--- config.mk ---
export PLATFORM = ihp-sg13g2
export DESIGN_NAME = ram_copy_engine
export DESIGN_NICKNAME = d
export VERILOG_FILES = /design/src/rtl/ram_copy_pkg.sv /design/src/rtl/ram_copy_addr_gen.sv /design/src/rtl/ram_copy_engine.sv
export SDC_FILE = /design/constraint.sdc
export NUM_CORES = 1
export LEC_CHECK = 0
export ABC_AREA = 1
export BUFFER_PORTS_ARGS = -buffer_cell sg13g2_buf_2
export CAP_MARGIN = 20
export CORE_ASPECT_RATIO = 0.6
export CORE_UTILIZATION = 59
export DETAILED_ROUTE_END_ITERATION = 8
export PLACE_DENSITY = 0.81
export RECOVER_POWER = 50
export SLEW_MARGIN = 20
export SYNTH_ARGS = -nofsm -noshare
export SYNTH_HDL_FRONTEND = slang
export SYNTH_HIERARCHICAL = 1
export SYNTH_SLANG_ARGS = --single-unit
--- constraint.sdc ---
create_clock -name clk -period 2.47 [get_ports clk]
set_clock_uncertainty 0.1 [all_clocks]
set_input_delay 0.494 -clock clk [delete_from_list [all_inputs] [get_ports clk]]
set_output_delay 0.494 -clock clk [all_outputs]
set_load 0.01 [all_outputs]
--- src/rtl/ram_copy_pkg.sv ---
// Shared types and helpers for the RAM block-copy engine.
package ram_copy_pkg;

  localparam int DEF_ADDR_W = 9;
  localparam int DEF_DATA_W = 16;
  localparam int DEF_LEN_W  = 10;

  typedef enum logic [2:0] {
    ST_IDLE  = 3'd0,
    ST_SETUP = 3'd1,
    ST_RD    = 3'd2,
    ST_WR    = 3'd3,
    ST_FIN   = 3'd4
  } state_e;

  // One pointer step in the copy direction; wraps naturally at the RAM depth.
  function automatic logic [DEF_ADDR_W-1:0] wrap_step(input logic [DEF_ADDR_W-1:0] ptr,
                                                      input logic                  down);
    return down ? (ptr - 1'b1) : (ptr + 1'b1);
  endfunction

endpackage

--- src/rtl/ram_copy_addr_gen.sv ---
// Address generator for the copy engine: read/write pointers, remaining
// word count and copy direction. Loaded once per copy, stepped after each write.
module ram_copy_addr_gen
  import ram_copy_pkg::*;
#(
  parameter int ADDR_W = DEF_ADDR_W,
  parameter int LEN_W  = DEF_LEN_W
) (
  input  logic              clk,
  input  logic              rst_n,
  input  logic              load_i,
  input  logic              step_i,
  input  logic [ADDR_W-1:0] src_i,
  input  logic [ADDR_W-1:0] dst_i,
  input  logic [LEN_W-1:0]  len_i,
  output logic [ADDR_W-1:0] rd_ptr_nxt_o,
  output logic [ADDR_W-1:0] wr_ptr_o,
  output logic              last_o
);

  logic [ADDR_W-1:0] rd_ptr_q, rd_ptr_d;
  logic [ADDR_W-1:0] wr_ptr_q, wr_ptr_d;
  logic [LEN_W-1:0]  remaining_q, remaining_d;
  logic              down_q, down_d;
  logic [ADDR_W-1:0] span;
  logic [ADDR_W-1:0] len_m1;
  logic              overlap_down;

  // Destination lands inside the source block ahead of it: copy from the top end
  // so no source word is overwritten before it is read.
  assign span         = dst_i - src_i;
  assign len_m1       = ADDR_W'(len_i) - ADDR_W'(1);
  assign overlap_down = (LEN_W'(span) < len_i) && (dst_i != src_i);

  // Next pointer/count values: load at copy setup, step after every write.
  always_comb begin
    rd_ptr_d    = rd_ptr_q;
    wr_ptr_d    = wr_ptr_q;
    remaining_d = remaining_q;
    down_d      = down_q;
    if (load_i) begin
      down_d      = overlap_down;
      rd_ptr_d    = overlap_down ? (src_i + len_m1) : src_i;
      wr_ptr_d    = overlap_down ? (dst_i + len_m1) : dst_i;
      remaining_d = len_i;
    end else if (step_i) begin
      rd_ptr_d    = wrap_step(rd_ptr_q, down_q);
      wr_ptr_d    = wrap_step(wr_ptr_q, down_q);
      remaining_d = remaining_q - LEN_W'(1);
    end
  end

  // Pointer and counter registers.
  always_ff @(posedge clk or negedge rst_n) begin
    if (!rst_n) begin
      rd_ptr_q    <= '0;
      wr_ptr_q    <= '0;
      remaining_q <= '0;
      down_q      <= 1'b0;
    end else begin
      rd_ptr_q    <= rd_ptr_d;
      wr_ptr_q    <= wr_ptr_d;
      remaining_q <= remaining_d;
      down_q      <= down_d;
    end
  end

  // The top registers the RAM address, so it needs the pointer value the next state will use.
  assign rd_ptr_nxt_o = rd_ptr_d;
  assign wr_ptr_o     = wr_ptr_q;
  assign last_o       = (remaining_q == LEN_W'(1));

endmodule

--- src/rtl/ram_copy_engine.sv ---
// RAM block-copy engine (memmove semantics, addresses wrap at the RAM depth).
// Owns the RAM port while busy: one read cycle and one write cycle per word.
// Optional feature macro: RAM_COPY_CHECKSUM_EN adds a running sum of the words written.
//
//   state | meaning
//   IDLE  | waiting for start; len==0 / oversize requests answered from here
//   SETUP | load pointers and pick copy direction
//   RD    | RAM address = read pointer, word captured on exit
//   WR    | RAM address = write pointer, write strobe high
//   FIN   | done pulse, then back to IDLE
module ram_copy_engine
  import ram_copy_pkg::*;
#(
  parameter int ADDR_W = DEF_ADDR_W,
  parameter int DATA_W = DEF_DATA_W,
  parameter int LEN_W  = DEF_LEN_W
) (
  input  logic              clk,
  input  logic              rst_n,
  input  logic              start,
  input  logic [ADDR_W-1:0] src_addr,
  input  logic [ADDR_W-1:0] dst_addr,
  input  logic [LEN_W-1:0]  len,
  output logic              busy,
  output logic              done,
  output logic              error,
  output logic              mem_load,
  output logic [ADDR_W-1:0] mem_address,
  output logic [DATA_W-1:0] mem_in,
  input  logic [DATA_W-1:0] mem_out
`ifdef RAM_COPY_CHECKSUM_EN
  ,
  output logic [DATA_W-1:0] checksum
`endif
);

  localparam logic [LEN_W-1:0] MAX_LEN = LEN_W'(2 ** ADDR_W);

  state_e            state_q, state_d;
  logic [ADDR_W-1:0] src_q, src_d;
  logic [ADDR_W-1:0] dst_q, dst_d;
  logic [LEN_W-1:0]  len_q, len_d;
  logic [DATA_W-1:0] data_q, data_d;
  logic              done_q, done_d;
  logic              error_q, error_d;
  logic              mem_load_q, mem_load_d;
  logic [ADDR_W-1:0] mem_address_q, mem_address_d;

  logic              accept;
  logic              len_zero;
  logic              len_bad;
  logic [ADDR_W-1:0] rd_ptr_nxt;
  logic [ADDR_W-1:0] wr_ptr;
  logic              last;

  assign accept   = (state_q == ST_IDLE) && start;
  assign len_zero = (len == '0);
  assign len_bad  = (len > MAX_LEN);

  ram_copy_addr_gen #(
    .ADDR_W (ADDR_W),
    .LEN_W  (LEN_W)
  ) u_addr_gen (
    .clk          (clk),
    .rst_n        (rst_n),
    .load_i       (state_q == ST_SETUP),
    .step_i       (state_q == ST_WR),
    .src_i        (src_q),
    .dst_i        (dst_q),
    .len_i        (len_q),
    .rd_ptr_nxt_o (rd_ptr_nxt),
    .wr_ptr_o     (wr_ptr),
    .last_o       (last)
  );

  // FSM next-state logic; zero-length and oversize requests never leave IDLE.
  always_comb begin
    state_d = state_q;
    case (state_q)
      ST_IDLE:  if (accept && !len_zero && !len_bad) state_d = ST_SETUP;
      ST_SETUP: state_d = ST_RD;
      ST_RD:    state_d = ST_WR;
      ST_WR:    state_d = last ? ST_FIN : ST_RD;
      ST_FIN:   state_d = ST_IDLE;
      default:  state_d = ST_IDLE;
    endcase
  end

  // FSM state register.
  always_ff @(posedge clk or negedge rst_n) begin
    if (!rst_n) state_q <= ST_IDLE;
    else        state_q <= state_d;
  end

  // Next values for the request latch, captured word and registered RAM/status outputs.
  always_comb begin
    src_d         = src_q;
    dst_d         = dst_q;
    len_d         = len_q;
    data_d        = data_q;
    error_d       = error_q;
    mem_address_d = mem_address_q;
    done_d        = (accept && (len_zero || len_bad)) || ((state_q == ST_WR) && last);
    mem_load_d    = (state_d == ST_WR);
    if (accept) begin
      src_d   = src_addr;
      dst_d   = dst_addr;
      len_d   = len;
      error_d = len_bad;
    end
    if (state_q == ST_RD) data_d = mem_out;
    if (state_d == ST_RD)      mem_address_d = rd_ptr_nxt;
    else if (state_d == ST_WR) mem_address_d = wr_ptr;
  end

  // Datapath and output registers.
  always_ff @(posedge clk or negedge rst_n) begin
    if (!rst_n) begin
      src_q         <= '0;
      dst_q         <= '0;
      len_q         <= '0;
      data_q        <= '0;
      done_q        <= 1'b0;
      error_q       <= 1'b0;
      mem_load_q    <= 1'b0;
      mem_address_q <= '0;
    end else begin
      src_q         <= src_d;
      dst_q         <= dst_d;
      len_q         <= len_d;
      data_q        <= data_d;
      done_q        <= done_d;
      error_q       <= error_d;
      mem_load_q    <= mem_load_d;
      mem_address_q <= mem_address_d;
    end
  end

`ifdef RAM_COPY_CHECKSUM_EN
  logic [DATA_W-1:0] checksum_q, checksum_d;

  // Running sum of written words, restarted by every accepted request.
  always_comb begin
    checksum_d = checksum_q;
    if (accept)                 checksum_d = '0;
    else if (state_q == ST_WR)  checksum_d = checksum_q + data_q;
  end

  // Checksum register.
  always_ff @(posedge clk or negedge rst_n) begin
    if (!rst_n) checksum_q <= '0;
    else        checksum_q <= checksum_d;
  end

  assign checksum = checksum_q;
`endif

  assign busy        = (state_q != ST_IDLE);
  assign done        = done_q;
  assign error       = error_q;
  assign mem_load    = mem_load_q;
  assign mem_address = mem_address_q;
  assign mem_in      = data_q;

endmodule
; Word-level counts from Yosys, hierarchy flattened
; Index checks and enable logic that the tools add are counted.
[word_totals]
ff_bits = 88
input_bits = 47
word_cells = 61
[classes]
addsub = 9
order_cmp = 2
eq_ne = 7
mux = 15
reduce_logical = 15
[op_table]
columns = cell, n
row1 = $mux 9, 10
row2 = $sub 9x1->9 const B, 3
row3 = $mux 10, 2
row4 = $add 9x1->9 const B, 2
row5 = $add 9x9->9, 2
row6 = $eq 3x2->1 const B, 4
row7 = $pmux 3 s4, 1
row8 = $eq 10x1->1 const B, 1
row9 = $gt 10x10->1 const B, 1
row10 = $logic_not 10->1, 1
row11 = $lt 9x10->1, 1
row12 = $sub 10x1->10 const B, 1
row13 = $ne 9x9->1, 1
row14 = $sub 9x9->9, 1
row15 = $logic_and 1x1->1, 6
row16 = $mux 3, 2
row17 = $reduce_bool 2->1, 2
row18 = $eq 3x1->1 const B, 1
row19 = $logic_not 3->1, 1
row20 = $reduce_bool 3->1, 1
row21 = $logic_not 1->1, 2
row22 = $logic_or 1x1->1, 2

; Logic depth before layout (Yosys ltp)
; Gate-level depths: netlist of the first run.
[logic_depth]
word_depth = 9
mapped_depth = 25
depth_no_buf = 24

; Modules after synthesis
; The synthesis of the first run kept the hierarchy.
[modules_own_cells]
columns = module, instances, cells_per_inst, area_each_um2, seq_area_each_um2
row1 = ram_copy_addr_gen, 1, 520, 5858.2, 1420.7
row2 = ram_copy_engine, 1, 174, 4374.2, 2890.3

; Worst setup path after synthesis of the first run
; OpenSTA, ideal clock, no wires.
[synth_path]
kind = register to register
startpoint = reg src_q[2]
endpoint = reg mem_address_q[6] (netlist: mem_address[6])
setup_time_ns = 0.122
arrival_time_ns = 1.671
required_ns = 2.248
setup_slack_ns = 0.577
stages_incl_launch_ff = 25
period_less_slack_ns = 1.893
path_cell_list = dfrbpq_1 -> buf_8 -> xnor2_1 -> nand2_2 -> inv_2 -> nand2_1 -> nand2_1 -> nand2_1 -> nand2_1 -> nand3_1 -> nand2_2 -> nand3_1 -> nand2_2 -> nor2_1 -> nor2_1 -> nand2_1 -> nand2_2 -> nand2_2 -> nand2_2 -> buf_4 -> a21oi_1 -> o21ai_1 -> nand2_1 -> a22oi_1 -> nand2_1
[synth_via]
elab_chain_cells = 6
elab_cells_between_ends = 8
cone_classes = add/sub (2) / order compare (1) / eq/ne (1) / mux (3) / reduce/logical (1)
[synth_rtl]
columns = element, line_no
row1 = start: declaration, ram_copy_engine.sv:40  ; logic [ADDR_W-1:0] src_q, src_d;
row2 = start signal: assignment, ram_copy_engine.sv:128  ; src_q <= src_d;
row3 = $sub 9x9->9, ram_copy_addr_gen.sv:31  ; assign span = dst_i - src_i;
row4 = $lt 9x10->1, ram_copy_addr_gen.sv:33  ; assign overlap_down = (LEN_W'(span) < len_i) && (dst_i != src_i);
row5 = $logic_and 1x1->1, ram_copy_addr_gen.sv:33
row6 = $mux 9 *, ram_copy_addr_gen.sv:43  ; rd_ptr_d = overlap_down ? (src_i + len_m1) : src_i;
row7 = $mux 9 *, ram_copy_addr_gen.sv:41  ; if (load_i) begin
row8 = via rd_ptr_nxt[6], ram_copy_engine.sv:52  ; logic [ADDR_W-1:0] rd_ptr_nxt;
row9 = $mux 9 *, ram_copy_engine.sv:112  ; if (state_d == ST_RD) mem_address_d = rd_ptr_nxt;
row10 = end signal: assignment, ram_copy_engine.sv:135  ; mem_address_q <= mem_address_d;
row11 = end: declaration, ram_copy_engine.sv:47  ; logic [ADDR_W-1:0] mem_address_q, mem_address_d;
; The timed path passes the listed nets; every way through them passes the cells marked *.
; A chain may end at the register's enable or synchronous reset.

; Worst setup path after layout of the first run
[layout_path]
startpoint = reg src_q[2]
endpoint = reg mem_address_q[0] (netlist: mem_address[0])
[layout_via]
elab_chain_cells = 6
elab_cells_between_ends = 7
cone_classes = add/sub (1) / order compare (1) / eq/ne (1) / mux (3) / reduce/logical (1)
[layout_rtl]
columns = element, line_no
row1 = $sub 9x9->9, ram_copy_addr_gen.sv:31
row2 = $lt 9x10->1, ram_copy_addr_gen.sv:33
row3 = $logic_and 1x1->1 *, ram_copy_addr_gen.sv:33
row4 = $mux 9 *, ram_copy_addr_gen.sv:43
row5 = $mux 9 *, ram_copy_addr_gen.sv:41
row6 = via rd_ptr_nxt[0], ram_copy_engine.sv:52
row7 = $mux 9 *, ram_copy_engine.sv:112
; Marks and branches as above.

==> run summary, run 1 <==
Setup repair after global routing left no endpoint under its margin. The checks that failed: max-fanout violations. After detailed routing, the number of remaining DRC violations is 0. The first detailed-routing pass took 4 iterations. Number of vias per cell after detailed routing: 6.11. The run gives 10.1% as the overall global routing resource usage. The number of cells produced by synthesis is 694, and the count of nets left with antenna violations after detail routing is 0. The final-layout worst hold slack is 0.190 ns. For this design the top-level I/O count stands at 76. After routing, the total negative slack on setup checks comes to 0 ns. The portion of synthesized area spent on multiplexers is 7.62%.

Leaving out fill and tap cells, the most frequent cells in the layout are nand2_1 (146), dfrbpq_1 (87), inv_1 (73), buf_2 (71), nor2_1 (55). The floorplan has 26 rows. The longest clock path from root to sink contains 2 buffers.

TritonCTS created 17 clock buffers. The number of different library cells in the post-synthesis netlist is 31, and the count of final setup violators is 0. The area growth from synthesis to layout was 14.3%.

The number of port buffers works out to 75. The summed instance area of the synthesized netlist is 10,200 µm². The cell chosen for the clock root was buf_8. STA puts the critical path data required time at 2.56 ns. The synthesized netlist devotes 9.85% of its cell area to compound gates. The number of failing hold endpoints at the final stage is 0. The library cell used most frequently in the layout, excluding fill and tap cells, is nand2_1. The number of DRC markers in iteration 0 is 349. The HPWL after detailed placement was 16.6 mm. The worst setup path is of the register to register kind. The startpoint identified for the worst hold timing path is mem_address[2].

The number of global-route vias before repair is 5,185, and the share of final-layout standard cells stronger than drive strength 1 is 15.1%. The post-placement cell area came out at 10,900 µm². The run gives 33.1 mm as the wire length of the first global-routing pass.

The final weighted congestion in routability-driven placement is 0.522. The net count of the finished layout is 862, and the post-synthesis area per instance is 14.7 µm². The type of destination of the critical path is a register. Derived from the worst setup path, the maximum achievable clock frequency is 435 MHz. Counting instances, the worst hold path has a depth of 2. The net count of the mapped netlist was 741. After Yosys synthesis, XOR and XNOR cells account for 8.65% of the synthesized area.

The number of slew-limit violations in the final report came out at 0. The number of cells traversed by the worst register-to-register path was 25. The min-delay analysis places its worst path in the category register to register. The sequential element share of the synthesized area came out at 42.1%. The die is 205 µm wide.

The slew of the pin with the lowest slew margin was 0.356 ns; the core outline area was 16,700 µm². The endpoint identified for the worst register-to-register timing path is mem_address[0]. Setup slack on the worst reg-to-reg path comes out at 0.17 ns. The run gives 1 as the number of max-fanout violations in the final report. For the worst setup path, the data arrival time is 2.39 ns. The area fraction in and, or, nand and nor cells after synthesis works out to 24.5%. Register bit total from synthesis: 88. Entering global routing, the biggest net connects 17 pins.

STA classifies the critical path startpoint as a register. The number of diodes was 0; the number of levels in the clock H-tree was 4. TritonCTS built the clock tree.

For the normalized max-slew margin, the log shows 85.8%. The number of tap instances came out at 0. For this configuration, the core starts out at a cell density of 61.5%. Beginning of the worst register-to-register path: src_q[2]. Of all nets on the critical path, the largest fanout is 7.

The routed wire length was 20.8 mm; the clock transition at the registers of the reported paths was 0.03 ns. Detailed routing inserted a total of 5,013 vias. The area of the die is 28,100 µm², and the final standard cell area without fillers is 11,700 µm². Fraction of the cycle the final worst path needs: 93.2%. The post-cts hold buffer count is 0. The path with the worst hold slack has its endpoint at mem_address[2]. The number of violations of the max-capacitance limit is 0, and the final critical-path required period is 2.30 ns.

After synthesis, the largest family of logic cells by area is simple AND/OR/NAND/NOR gates. The die is 137 µm tall. The total number of yosys warnings was 4; the sink count of the clock tree was 88.

The count of fill cells added during filler insertion is 798. The run finished, with violations left. Summed over all layers, the global routing overflow is 0. The later pin in the worst-skew pair is clocked with a latency of 0.30 ns.

The wire length per cell after detailed routing is 25.3 µm. The run gives 0 as the number of antenna violations at the first check in global routing.
through the flow:
stage	utilization [%]	worst slack [ns]	std cells
after CTS	70.3	0.153	818
final	70.2	0.169	821
after global placement	65.5	0.287	793
after floorplan	-	0.577	694
after detailed placement	65.5	0.164	793
after global routing	70.2	0.000538	821
cells by family after synthesis:
family / count (synthesis)
XOR/XNOR: 61
AO/OA/AOI/OAI: 105
multiplexers: 43
AND/OR/NAND/NOR: 305
flip-flops: 88
buffers and inverters: 92
worst max-delay path: stages (launching register included):
cell	delay [ns]
dfrbpq_1	0.26
xnor2_1	0.17
nand2_2	0.10
inv_2	0.04
nand2_1	0.06
nand2_1	0.05
nand2_1	0.05
nand2_1	0.06
nand3_1	0.15
nand2_2	0.06
nand2_1	0.05
nand2_1	0.05
nand2_2	0.05
nor2_1	0.07
nor2_1	0.05
nand2_1	0.05
nand2_2	0.06
nand2_2	0.04
nand2_2	0.10
buf_4	0.12
nor2_2	0.09
nor2_1	0.05
nor2_1	0.07
a21oi_1	0.09
a22oi_1	0.10
nand2_1	0.06
registers in the layout, indices dropped and copies added (netlist names):
| signal | cells |
|---|---|
| len_q | 10 |
| u_addr_gen/remaining_q | 10 |
| error | 1 |
| u_addr_gen/wr_ptr_o | 9 |
| state_q | 3 |
| done | 1 |
| mem_in | 16 |
| u_addr_gen/down_q | 1 |
| u_addr_gen/rd_ptr_q | 9 |
| mem_load | 1 |
| mem_address | 9 |
| src_q | 9 |
| dst_q | 9 |
area by class of cell:
cell class | instances | area, µm² | share of cell area [%]
inverters | 69 | 386 | 3.30
clock buffers | 17 | 749 | 6.41
clock inverters | 8 | 43.5 | 0.372
repair buffers | 125 | 1040 | 8.92
multi-input cells | 514 | 5160 | 44.1
flip-flops and latches | 88 | 4310 | 36.9
cells in the mapped netlist, drive strengths merged:
master	instances	area share, %
or2	1	0.089
nand2b	10	0.89
xor2	23	3.3
nand4	4	0.43
nand3	40	3.5
nand2	167	13
inv	69	3.8
buf	23	3.5
and2	1	0.089
o21ai	39	3.5
xnor2	38	5.4
nor2	60	4.5
nor3	5	0.51
nor2b	8	0.74
a22oi	22	2.3
a21oi	44	4.1
mux2	43	7.6
nor4	5	0.53
dfrbpq	88	42
nand3b	4	0.50
worst max path at each step:
stage / startpoint / to / slack, ns / cells after the start
floorplan: src_q[2] / mem_address[6] / 0.58 / 24
global placement: src_q[3] / mem_address[0] / 0.29 / 25
detailed placement: src_q[2] / mem_address[0] / 0.16 / 25
CTS: src_q[2] / mem_address[0] / 0.15 / 25
global route: src_q[2] / mem_address[0] / 0.0005 / 25
finish: src_q[2] / mem_address[0] / 0.17 / 25
layer usage:
layer | global-route usage [%] | vias up | wire (µm)
Metal5 | 0 | - | 0
Metal4 | 0.0628 | 0 | 679
Metal3 | 17.9 | 137 | 9980
Metal2 | 22.9 | 2293 | 10200
Metal1 | - | 2583 | -
what timing repair did:
action,CTS,global route
setup buffers,0,3
gates resized for setup,0,4
endpoints found under the setup margin,0,5
Power of run 1 is not shown: default switching activity piles up to over one toggle a cycle in this logic, so the estimate is an artifact.
==> inputs of run 2 (changes only) <==
Settings changed: CORE_MARGIN set to 20, CORE_UTILIZATION 59 to 45, PLACE_DENSITY 0.81 to 0.64.
==> run summary, run 2 (synthesis results as in run 1) <==
The run gives 22,000 µm² (+32%) as the core outline area. The number of top-level pins is 76 (unchanged), and the number of cells traversed by the worst register-to-register path is 20 (-20%). The tools report the number of antenna violations at the first check in global routing as 0 (unchanged). STA classifies the critical path endpoint as a register.

The logs give 0 (unchanged) for the count of final setup violators and 17 (unchanged) for the largest net degree at the start of global routing. Nature of the critical path startpoint: a register. The number of flip-flops in the largest register is 16 (unchanged). Setup repair after global routing could not meet its margin everywhere.

The tools report the via count of the routed design as 4,942 (-1.4%). Total global routing overflow: 0 (unchanged). The final critical-path required period is 2.25 ns (-0.0510 ns), and the data arrival time at the worst-slack endpoint is 2.33 ns (-0.06 ns). The logs give 0 (unchanged) for the DRC violation count after routing and 0 (unchanged) for the post-cts hold buffer count. Most common library cell in the layout ignoring fill and taps: nand2_1. The final weighted congestion in routability-driven placement is 0.502 (-3.8%).

Cell chosen for the clock root: buf_8. Critical path startpoint: dst_q[1]. The number of levels in the clock H-tree was 4 (unchanged); the number of stages on the worst hold path was 2 (unchanged). The wire length of the first global-routing pass was 32.9 mm (-0.35%); the count of nets left with antenna violations after detail routing was 0 (unchanged). The tools report the number of cells after detailed placement as 792 (-0.13%).

The tightest min-delay check is of the register to register type. The path with the worst hold slack has its endpoint at mem_address[0]. The number of global-route vias before repair was 5,119 (-1.3%); the cell row count was 30 (+15%). Share of final-layout standard cells stronger than drive strength 1: 14.4% (-0.70 points). Number of slew-limit violations in the final report: 0 (unchanged). For the number of tap instances, the log shows 0 (unchanged). The run gives 7.71% (-2.4 points) as the overall global routing resource usage. The vertical extent of the die was 157 µm (+14%). The count of fill cells added during filler insertion is 1,279 (+60%). In this run the most critical hold path is launched from mem_address[0].

The logs give 0.22 ns (+0.05 ns) for the internal reg-to-reg setup slack and 860 (-0.23%) for the net count of the finished layout. The sink count of the clock tree came out at 88 (unchanged). The final standard cell area without fillers was 11,700 µm² (-0.23%); the horizontal extent of the die was 235 µm (+14%). For the starting density of the core, the log shows 46.4% (-15 points). TritonCTS built the clock tree. The normalized max-slew margin was 85.0% (-0.85 points).

The logs give 2.55 ns (about the same) for the critical path data required time and 444 MHz (+2.3%) for the timing-limited maximum frequency. The area growth from synthesis to layout was 14.0%; the latest clock arrival within the worst-skew pair was 0.30 ns (about the same). The clock transition at the registers of the reported paths is 0.03 ns (about the same). The reg-to-reg critical path endpoint was mem_address[5]. The checks that failed: max-fanout violations. The number of failing hold endpoints at the final stage is 0 (unchanged). HPWL after detailed placement: 17.0 mm (+2.4%). For the number of violations of the max-capacitance limit, the log shows 0 (unchanged). The run gives 4310 µm² (about the same) as the register area. The run gives 0 ns (unchanged) as the final-layout setup total negative slack. The first-pass iteration count of the detailed router was 4 (unchanged); the wire length per cell after detailed routing was 25.7 µm (+1.3%). The worst setup path is of the register to register kind. The number of port buffers was 75 (unchanged); the total CTS buffers was 17 (unchanged). The tools report the post-placement cell area as 10,900 µm² (-0.17%). The flow ran to the end, but the final reports show violations. The slew of the pin with the lowest slew margin works out to 0.377 ns (+0.0213 ns). The maximum fanout along the worst path is 5 (-2). Number of vias per cell after detailed routing: 6.03 (-1.2%).

In the layout the commonest cells are nand2_1 (146), dfrbpq_1 (88), inv_1 (73), buf_2 (67), nor2_1 (56). The tools report the area of the die as 36,800 µm² (+31%). The tools report the beginning of the worst register-to-register path as dst_q[1]. The clock tree buffer depth is 2 (unchanged), and the final cell count without fillers is 819 (-0.24%).

The number of diodes is 0 (unchanged), and the number of max-fanout violations in the final report is 1 (unchanged). The run gives 0.195 ns (+0.00427 ns) as the final-layout worst hold slack. The run gives 21.0 mm (+1.1%) as the routed wire length. The fraction of the cycle the final worst path needs is 91.1% (-2.1 points), and the number of DRC markers in iteration 0 is 347 (-0.57%).

The area occupied by multi-input gates was 5160 µm² (about the same).
==> run 2: final cells by class <==
cell class,count,share of cell area [%]
Multi-Input combinational cell,514,44.2
Sequential cell,88,36.9
Timing Repair Buffer,123,8.75
Clock buffer,17,6.42
Inverter,69,3.31
Clock inverter,8,0.373
==> run 2: metrics by stage <==
stage / setup WS, ns / utilization, %
4_1_cts: 0.124 / 53.0
3_3_place_gp: 0.243 / 49.4
5_1_grt: -0.0313 / 52.9
3_5_place_dp: 0.153 / 49.4
6_report: 0.220 / 52.9
2_1_floorplan: 0.577 / -
==> run 2: how the worst max path moves through the flow <==
stage | slack (ns) | to
finish | 0.22 | mem_address[5]
global route | -0.03 | mem_address[2]
CTS | 0.12 | mem_address[2]
detailed placement | 0.15 | mem_address[2]
global placement | 0.24 | mem_address[1]
floorplan | 0.58 | mem_address[6]
==> run 2: layer usage <==
metal   GRT usage (%)  up-vias  routed length, µm
Metal1              -     2579                  -
Metal3           14.1       86              10500
Metal2           16.7     2273              10100
Metal5         0.0753        -                 61
Metal4          0.159        4                357
==> run 2: worst max-delay path, cell delays in order (launching register included) <==
cell      delay, ns
dfrbpq_1       0.23
inv_1          0.08
nand2_1        0.07
a21oi_2        0.10
nand2_1        0.07
nand3_1        0.12
nand2_1        0.08
nand3_1        0.17
nand2_1        0.08
nand3_1        0.11
nand3_1        0.08
nand3_1        0.09
nand2_1        0.05
nand2_2        0.06
nand2_2        0.04
nand2_2        0.09
buf_1          0.13
o21ai_1        0.12
nand2_1        0.09
a22oi_1        0.10
nand2_1        0.06
==> run 2: repair_timing <==
item                       CTS  global route
setup buffers                0             2
setup endpoints to repair    0             9
hold endpoints to repair     0             0
gates resized for setup      0             3
Power of run 2 is left out for the same reason.
